File: config.mk
export PLATFORM = asap7
export DESIGN_NAME = step_pulse_gen
export DESIGN_NICKNAME = d
export VERILOG_FILES = /design/src/rtl/step_pulse_gen.sv
export SDC_FILE = /design/constraint.sdc
export NUM_CORES = 1
export LEC_CHECK = 0
export ABC_AREA = 1
export ABC_CLOCK_PERIOD_IN_PS = 284
export BUFFER_PORTS_ARGS = -buffer_cell BUFx3_ASAP7_75t_R
export CAP_MARGIN = 20
export CORE_ASPECT_RATIO = 0.5
export CORE_MARGIN = 1
export CORE_UTILIZATION = 45
export CORNER = BC
export CTS_CLUSTER_SIZE = 25
export DETAILED_ROUTE_END_ITERATION = 12
export HOLD_SLACK_MARGIN = 6.0
export PLACE_DENSITY_LB_ADDON = 0.3
export SKIP_LAST_GASP = 1
export SYNTH_ARGS = -nofsm -noshare
export SYNTH_HDL_FRONTEND = slang
export SYNTH_SLANG_ARGS = --single-unit
File: constraint.sdc
# times in ps, capacitances in fF
create_clock -name clk -period 284 [get_ports clk]
set_input_delay 56.8 -clock clk [delete_from_list [all_inputs] [get_ports clk]]
set_output_delay 56.8 -clock clk [all_outputs]
set_load 5 [all_outputs]
File: src/rtl/step_pulse_gen.sv
// -----------------------------------------------------------------------------
// step_pulse_gen
//
// Turns a raw, bouncy push-button into clean single-cycle step pulses for the
// downstream 3-bit T-flip-flop counter (step drives its toggle-enable), so one
// press advances that counter by exactly one count. Optional auto-repeat emits
// further steps while the button stays held.
//
// Ports:
//   clk        in   single clock, rising edge
//   reset      in   asynchronous active-low reset; clears all state immediately
//   btn_in     in   raw asynchronous button level, 1 = pressed
//   repeat_en  in   synchronous level, 1 = auto-repeat while held
//   step       out  registered one-cycle step pulse
//   btn_level  out  registered debounced button level
// -----------------------------------------------------------------------------
module step_pulse_gen #(
    parameter int DEBOUNCE_CYCLES = 16,
    parameter int REPEAT_DELAY    = 64,
    parameter int REPEAT_RATE     = 16,
    parameter int CNT_W           = 16
) (
    input  logic clk,
    input  logic reset,
    input  logic btn_in,
    input  logic repeat_en,
    output logic step,
    output logic btn_level
);

    typedef enum logic [1:0] {
        IDLE       = 2'd0,
        DB_PRESS   = 2'd1,
        HELD       = 2'd2,
        DB_RELEASE = 2'd3
    } state_t;

    // Terminal counts; each counter is cleared on reaching its terminal value,
    // so none can ever run past these and wrap.
    localparam logic [CNT_W-1:0] DB_LAST = CNT_W'(DEBOUNCE_CYCLES - 1);
    localparam logic [CNT_W-1:0] RD_LAST = CNT_W'(REPEAT_DELAY - 1);
    localparam logic [CNT_W-1:0] RR_LAST = CNT_W'(REPEAT_RATE - 1);
    localparam logic [CNT_W-1:0] CNT_ONE = CNT_W'(1);

    logic             sync0_r;
    logic             sync1_r;
    logic             s_s;
    state_t           state_r;
    logic [CNT_W-1:0] dcnt_r;
    logic [CNT_W-1:0] rcnt_r;
    logic             phase_r;

    // Two-flop synchroniser bringing the asynchronous button into the clk domain.
    always_ff @(posedge clk or negedge reset) begin
        if (!reset) begin
            sync0_r <= 1'b0;
            sync1_r <= 1'b0;
        end else begin
            sync0_r <= btn_in;
            sync1_r <= sync0_r;
        end
    end

    assign s_s = sync1_r;

    // Debounce / auto-repeat state machine with registered step and btn_level.
    always_ff @(posedge clk or negedge reset) begin
        if (!reset) begin
            state_r   <= IDLE;
            dcnt_r    <= '0;
            rcnt_r    <= '0;
            phase_r   <= 1'b0;
            step      <= 1'b0;
            btn_level <= 1'b0;
        end else begin
            // step is a pulse: low unless a branch below raises it this edge.
            step <= 1'b0;
            case (state_r)
                IDLE: begin
                    btn_level <= 1'b0;
                    if (s_s) begin
                        state_r <= DB_PRESS;
                        dcnt_r  <= '0;
                    end else begin
                        state_r <= IDLE;
                    end
                end

                DB_PRESS: begin
                    if (!s_s) begin
                        // Bounce: input fell before it was stable long enough.
                        state_r <= IDLE;
                    end else if (dcnt_r == DB_LAST) begin
                        state_r   <= HELD;
                        step      <= 1'b1;
                        btn_level <= 1'b1;
                        rcnt_r    <= '0;
                        phase_r   <= 1'b0;
                    end else begin
                        dcnt_r <= dcnt_r + CNT_ONE;
                    end
                end

                HELD: begin
                    // A falling input takes priority over a due repeat pulse.
                    if (!s_s) begin
                        state_r <= DB_RELEASE;
                        dcnt_r  <= '0;
                    end else if (!repeat_en) begin
                        // Disabling repeat rearms the full initial delay.
                        rcnt_r  <= '0;
                        phase_r <= 1'b0;
                    end else if (!phase_r && (rcnt_r == RD_LAST)) begin
                        step    <= 1'b1;
                        rcnt_r  <= '0;
                        phase_r <= 1'b1;
                    end else if (phase_r && (rcnt_r == RR_LAST)) begin
                        step   <= 1'b1;
                        rcnt_r <= '0;
                    end else begin
                        rcnt_r <= rcnt_r + CNT_ONE;
                    end
                end

                DB_RELEASE: begin
                    if (s_s) begin
                        // Release glitch: still held, restart repeat timing.
                        state_r <= HELD;
                        rcnt_r  <= '0;
                        phase_r <= 1'b0;
                    end else if (dcnt_r == DB_LAST) begin
                        state_r   <= IDLE;
                        btn_level <= 1'b0;
                    end else begin
                        dcnt_r <= dcnt_r + CNT_ONE;
                    end
                end

                default: begin
                    state_r   <= IDLE;
                    dcnt_r    <= '0;
                    rcnt_r    <= '0;
                    phase_r   <= 1'b0;
                    btn_level <= 1'b0;
                end
            endcase
        end
    end

endmodule
# Word level (Yosys, flattened, before mapping)
# Cells that the tools add are included.
# classes
add_sub_neg	2
eq_ne	17
n_mux	38
reduce_logical	11
# ops
operator	count
2-to-1 mux 16 bit	11
case mux 16 bit (4 select lines)	1
case mux 16 bit (3 select lines)	1
adder 16 x 1 -> 16 bit, second input constant	2
equality test 16 x 4 -> 1 bit, second input constant	2
equality test 16 x 6 -> 1 bit, second input constant	1
2-to-1 mux 1 bit	16
!= test 2 bit, second input constant	8
2-to-1 mux 2 bit	5
AND reduction 5 bit	2
!= test 3 bit, second input constant	3
case mux 2 bit (4 select lines)	1
case mux 1 bit (3 select lines)	2
AND reduction 6 bit	1
nonzero test 3 bit	2
equality test 2 bit, second input constant	2
AND reduction 4 bit	1
AND reduction 3 bit	1
equality test 2 x 1 -> 1 bit, second input constant	1
logical AND 1 bit	2
zero test 2 bit	1
case mux 1 bit (2 select lines)	1
zero test 1 bit	1
# word_totals
register_bits	39
output_inout_bits	2

# Logic depth before layout (Yosys ltp)
# logic_depth
ltp_word	7
mapped_depth	10
ltp_nobuf	9

# Worst setup path after synthesis
# No wires, ideal clock.
# synth_timing
path_kind	register to register
startpoint	register dcnt_r[0]
endpoint	register dcnt_r[8]
setup_ps	14.6
arrival_ps	203.2
path_slack_ps	66.2
path_stages_with_launch	9
n_path_buf	1
cell_sequence	DFFASRHQNx1 > NOR2x2 > NAND2x2 > INVx2 > NAND2x2 > OAI21x1 > NAND2x2 > BUFx12f > AO21x2
# synth_between
elab_chain_cells	4
# synth_rtl
element	line_no	source
start, declared	49	logic [CNT_W-1:0] dcnt_r;
start signal, assigned	100	dcnt_r <= dcnt_r + CNT_ONE;
start signal, assigned	135	dcnt_r <= dcnt_r + CNT_ONE;
adder 16 x 1 -> 16 bit / equality test 16 x 4 -> 1 bit (equally long branches)	n/a	
2-to-1 mux 16 bit *	93, 131	
2-to-1 mux 16 bit, on equally long branches	126, 90	
case mux 16 bit (4 select lines) *	78	case (state_r)
# Mark *: on every way between the ends. The rest lies on a longest branch, timed or not. The select of a mux whose other input is x is not followed.
# A chain may end at the register's enable or synchronous reset.

# Final worst setup path
# layout_timing
startpoint	register dcnt_r[0]
endpoint	register dcnt_r[6]
# Same word-level chain as after synthesis.

==> qor.yml <==
sta:
  period_share_pct: 86.4
  report.final.slew_viol_count: 0
  setup_violations: 0
  rsz0062_at_grt: "false"
  period_needed_ps: 245
  maxSlewHeadroom_pct: 72.1
  fin_setup_tns_ps: 0
  fin_skew_ps: 2.52
  max_freq_ghz: 4.08
  worst_slew_pin_slew_ps: 89.1
  finalHoldViolations: 0
logic_synthesis:
  syn_area_per_cell_sq_um: 0.135
  synth-seq-cells: 39
  syn_inst: 290
  ys.warnings.count: 1
  synth_cell_types: 32
  synthesis.area_sq_um: 39.1
  yosysSeqAreaShare_pct: 37.8
cells_and_area:
  syn2layout_area_growth_pct: 9.05
  mostFrequentLayoutCell: "NOR2x1"
  drive_gt1_share_pct: 20.4
  fin_nets: 336
  final_cell_area_sq_um: 42.7
  most-common-layout-cells: "NOR2x1, NAND2x1, DFFASRHQNx1, TIEHIx1, INVx1"
  antennaDiodeCount: 0
clock_tree:
  htreeDepth: 2
  cts_setup_buffers: 0
  insertion_delay_ps: 42
  cts_buffer_depth: 2
  cts-root-buf: "BUFx4"
  cts_sinks: 39
  cts_resized: 0
  cts_buffers: 5
  path_clk_slew_ps: 17
  cts_tree: "done"
  postCtsHoldBufs: 0
critical_path:
  criticalPathCategory: "register to register"
  reg2reg_from: "dcnt_r[0]$_DFFE_PN0P_"
  endpoint: "dcnt_r[6]$_DFFE_PN0P_"
  cp-start-kind: "register"
  reg2reg_depth: 9
  cp_data_arrival_time_ps: 283
  crit_required_ps: 322
  critPathLaunch: "dcnt_r[0]$_DFFE_PN0P_"
  cp_max_fo: 16
  r2r_end: "dcnt_r[6]$_DFFE_PN0P_"
  reg2reg_setup_slack_ps: 39
  end_kind: "register"
floorplan:
  coreArea_sq_um: 85.0
  die_x_microns: 15.2
  fp-row-count: 24
  die_area_sq_um: 131
  io_pins: 6
  initial_utilization_pct: 46.0
  die_h_microns: 8.59
min_path:
  hp-class: "primary input to register"
routing:
  remaining_drc_errors: 0
  wl_per_cell_microns: 1.56
  drt_pass1_iterations: 3
  ant_nets: 0
  drt_first_iter_violations: 43
  via_count: 2451
  via_per_inst: 6.43
  totalWireLength_microns: 595
power:
  vdd_drop_max_v: 0.00238
  power.density_nw_per_um2: 10200
  total_power_mw: 0.435
  p_leak_nw: 20.9
place:
  port_buffers: 5
  dp.final_hpwl_microns: 447
  gp_congestion: 0.515
  place_area_sq_um: 41.7
global_route:
  overflow: 0
  grt_usage_pct: 5.95
  grt_max_degree: 40
  grt_pass1_wl_mm: 1.01
  grt_pass1_vias: 2259
outcome:
  status: "finished clean"
run:
  cap_violations: 0
cell type report:
| cell class | count | area [sq um] |
|---|---|---|
| clock buffers | 8 | 0.933 |
| inverters | 34 | 1.59 |
| multi-input cells | 206 | 21.7 |
| fillers | 426 | 42.4 |
| well taps | 48 | 1.40 |
| tie cells | 39 | 1.71 |
| flip-flops and latches | 39 | 14.8 |
| repair buffers | 7 | 0.612 |
logic make-up after synthesis:
| group | Yosys count | share of synthesized area [%] |
|---|---|---|
| DFF | 39 | 37.8 |
| and+or+nand+nor | 132 | 33.5 |
| xor gates and xnor gates | 11 | 4.51 |
| buffers and inverters | 44 | 6.78 |
| other | 1 | 0.112 |
| AOI/OAI and AO/OA | 63 | 17.3 |
worst max-delay path: stages (launching register included):
cell         delay (ps)
DFFASRHQNx1          59
NOR2x2               24
NAND2x2              18
INVx2                10
NAND2x2              11
OAI21x1              24
NAND2x2              47
INVx5                19
NAND2x1              15
OAI21x1               9
cell usage after synthesis:
cell / count / area, sq um
INVx5: 1 / 0.102
NAND3x2: 1 / 0.292
INVx1: 30 / 1.31
NAND2x1: 40 / 3.50
AO21x1: 13 / 1.14
BUFx12f: 1 / 0.262
AO21x2: 2 / 0.204
AOI22x1: 1 / 0.146
XNOR2x2: 4 / 0.642
OR2x2: 1 / 0.0875
AND2x2: 10 / 0.875
NOR2x2: 5 / 0.729
BUFx3: 5 / 0.437
NAND2x2: 3 / 0.437
DFFASRHQNx1: 39 / 14.8
AND4x1: 4 / 0.408
INVx2: 3 / 0.175
BUFx6f: 1 / 0.146
AND3x1: 5 / 0.437
XOR2x2: 7 / 1.12
OR5x1: 1 / 0.117
OA21x2: 16 / 1.63
OAI22x1: 1 / 0.146
OAI21x1: 17 / 1.98
BUFx2: 3 / 0.219
OR3x1: 1 / 0.0875
NAND3x1: 5 / 0.802
TIEHIx1: 1 / 0.0437
AOI21x1: 13 / 1.52
NOR2x1: 45 / 3.94
OR4x1: 6 / 0.612
NOR3x1: 5 / 0.802
report_power, final:
group,switching (mW),internal (mW),total [mW]
clock,0.0690,0.0782,0.147
combinational,0.0685,0.0447,0.113
sequential,0.0258,0.149,0.175
per-stage QoR:
stage / hold slack, ps / setup slack [ps] / std cells / utilization (%)
after floorplan: 30.8 / 66.2 / 328 / -
after global placement: 32.0 / 43.9 / 373 / 49.1
after detailed placement: 33.0 / 42.1 / 373 / 49.1
after CTS: 10.4 / 39.6 / 381 / 50.2
after global routing: 9.29 / 28.5 / 381 / 50.2
final: 11.5 / 38.8 / 381 / 50.2
registers in the layout, summed over array words and instances (netlist names):
name and count:
phase_r 1, sync0_r 1, step 1, rcnt_r 16
s_s 1, state_r 2, dcnt_r 16, btn_level 1
per-layer routing:
layer | track usage (%) | up-vias | routed length [microns]
M1 | - | 973 | -
M2 | 13.9 | 1386 | 243
M3 | 11.8 | 81 | 306
M4 | 1.56 | 11 | 34
M5 | 1.63 | 0 | 10
M6 | 0 | 0 | 0
M7 | 0 | - | 0
how the worst min path moves through the flow:
stage	to	startpoint	cells after the start	slack [ps]
final	sync0_r$_DFF_PN0_	btn_in	1	12
after global routing	sync0_r$_DFF_PN0_	btn_in	1	9
after CTS	sync0_r$_DFF_PN0_	btn_in	1	10
after detailed placement	s_s$_DFF_PN0_	sync0_r$_DFF_PN0_	1	33
after global placement	s_s$_DFF_PN0_	sync0_r$_DFF_PN0_	1	32
after floorplan	s_s$_DFF_PN0_	sync0_r$_DFF_PN0_	1	31
No activity file was read; power rests on OpenSTA's default activity.
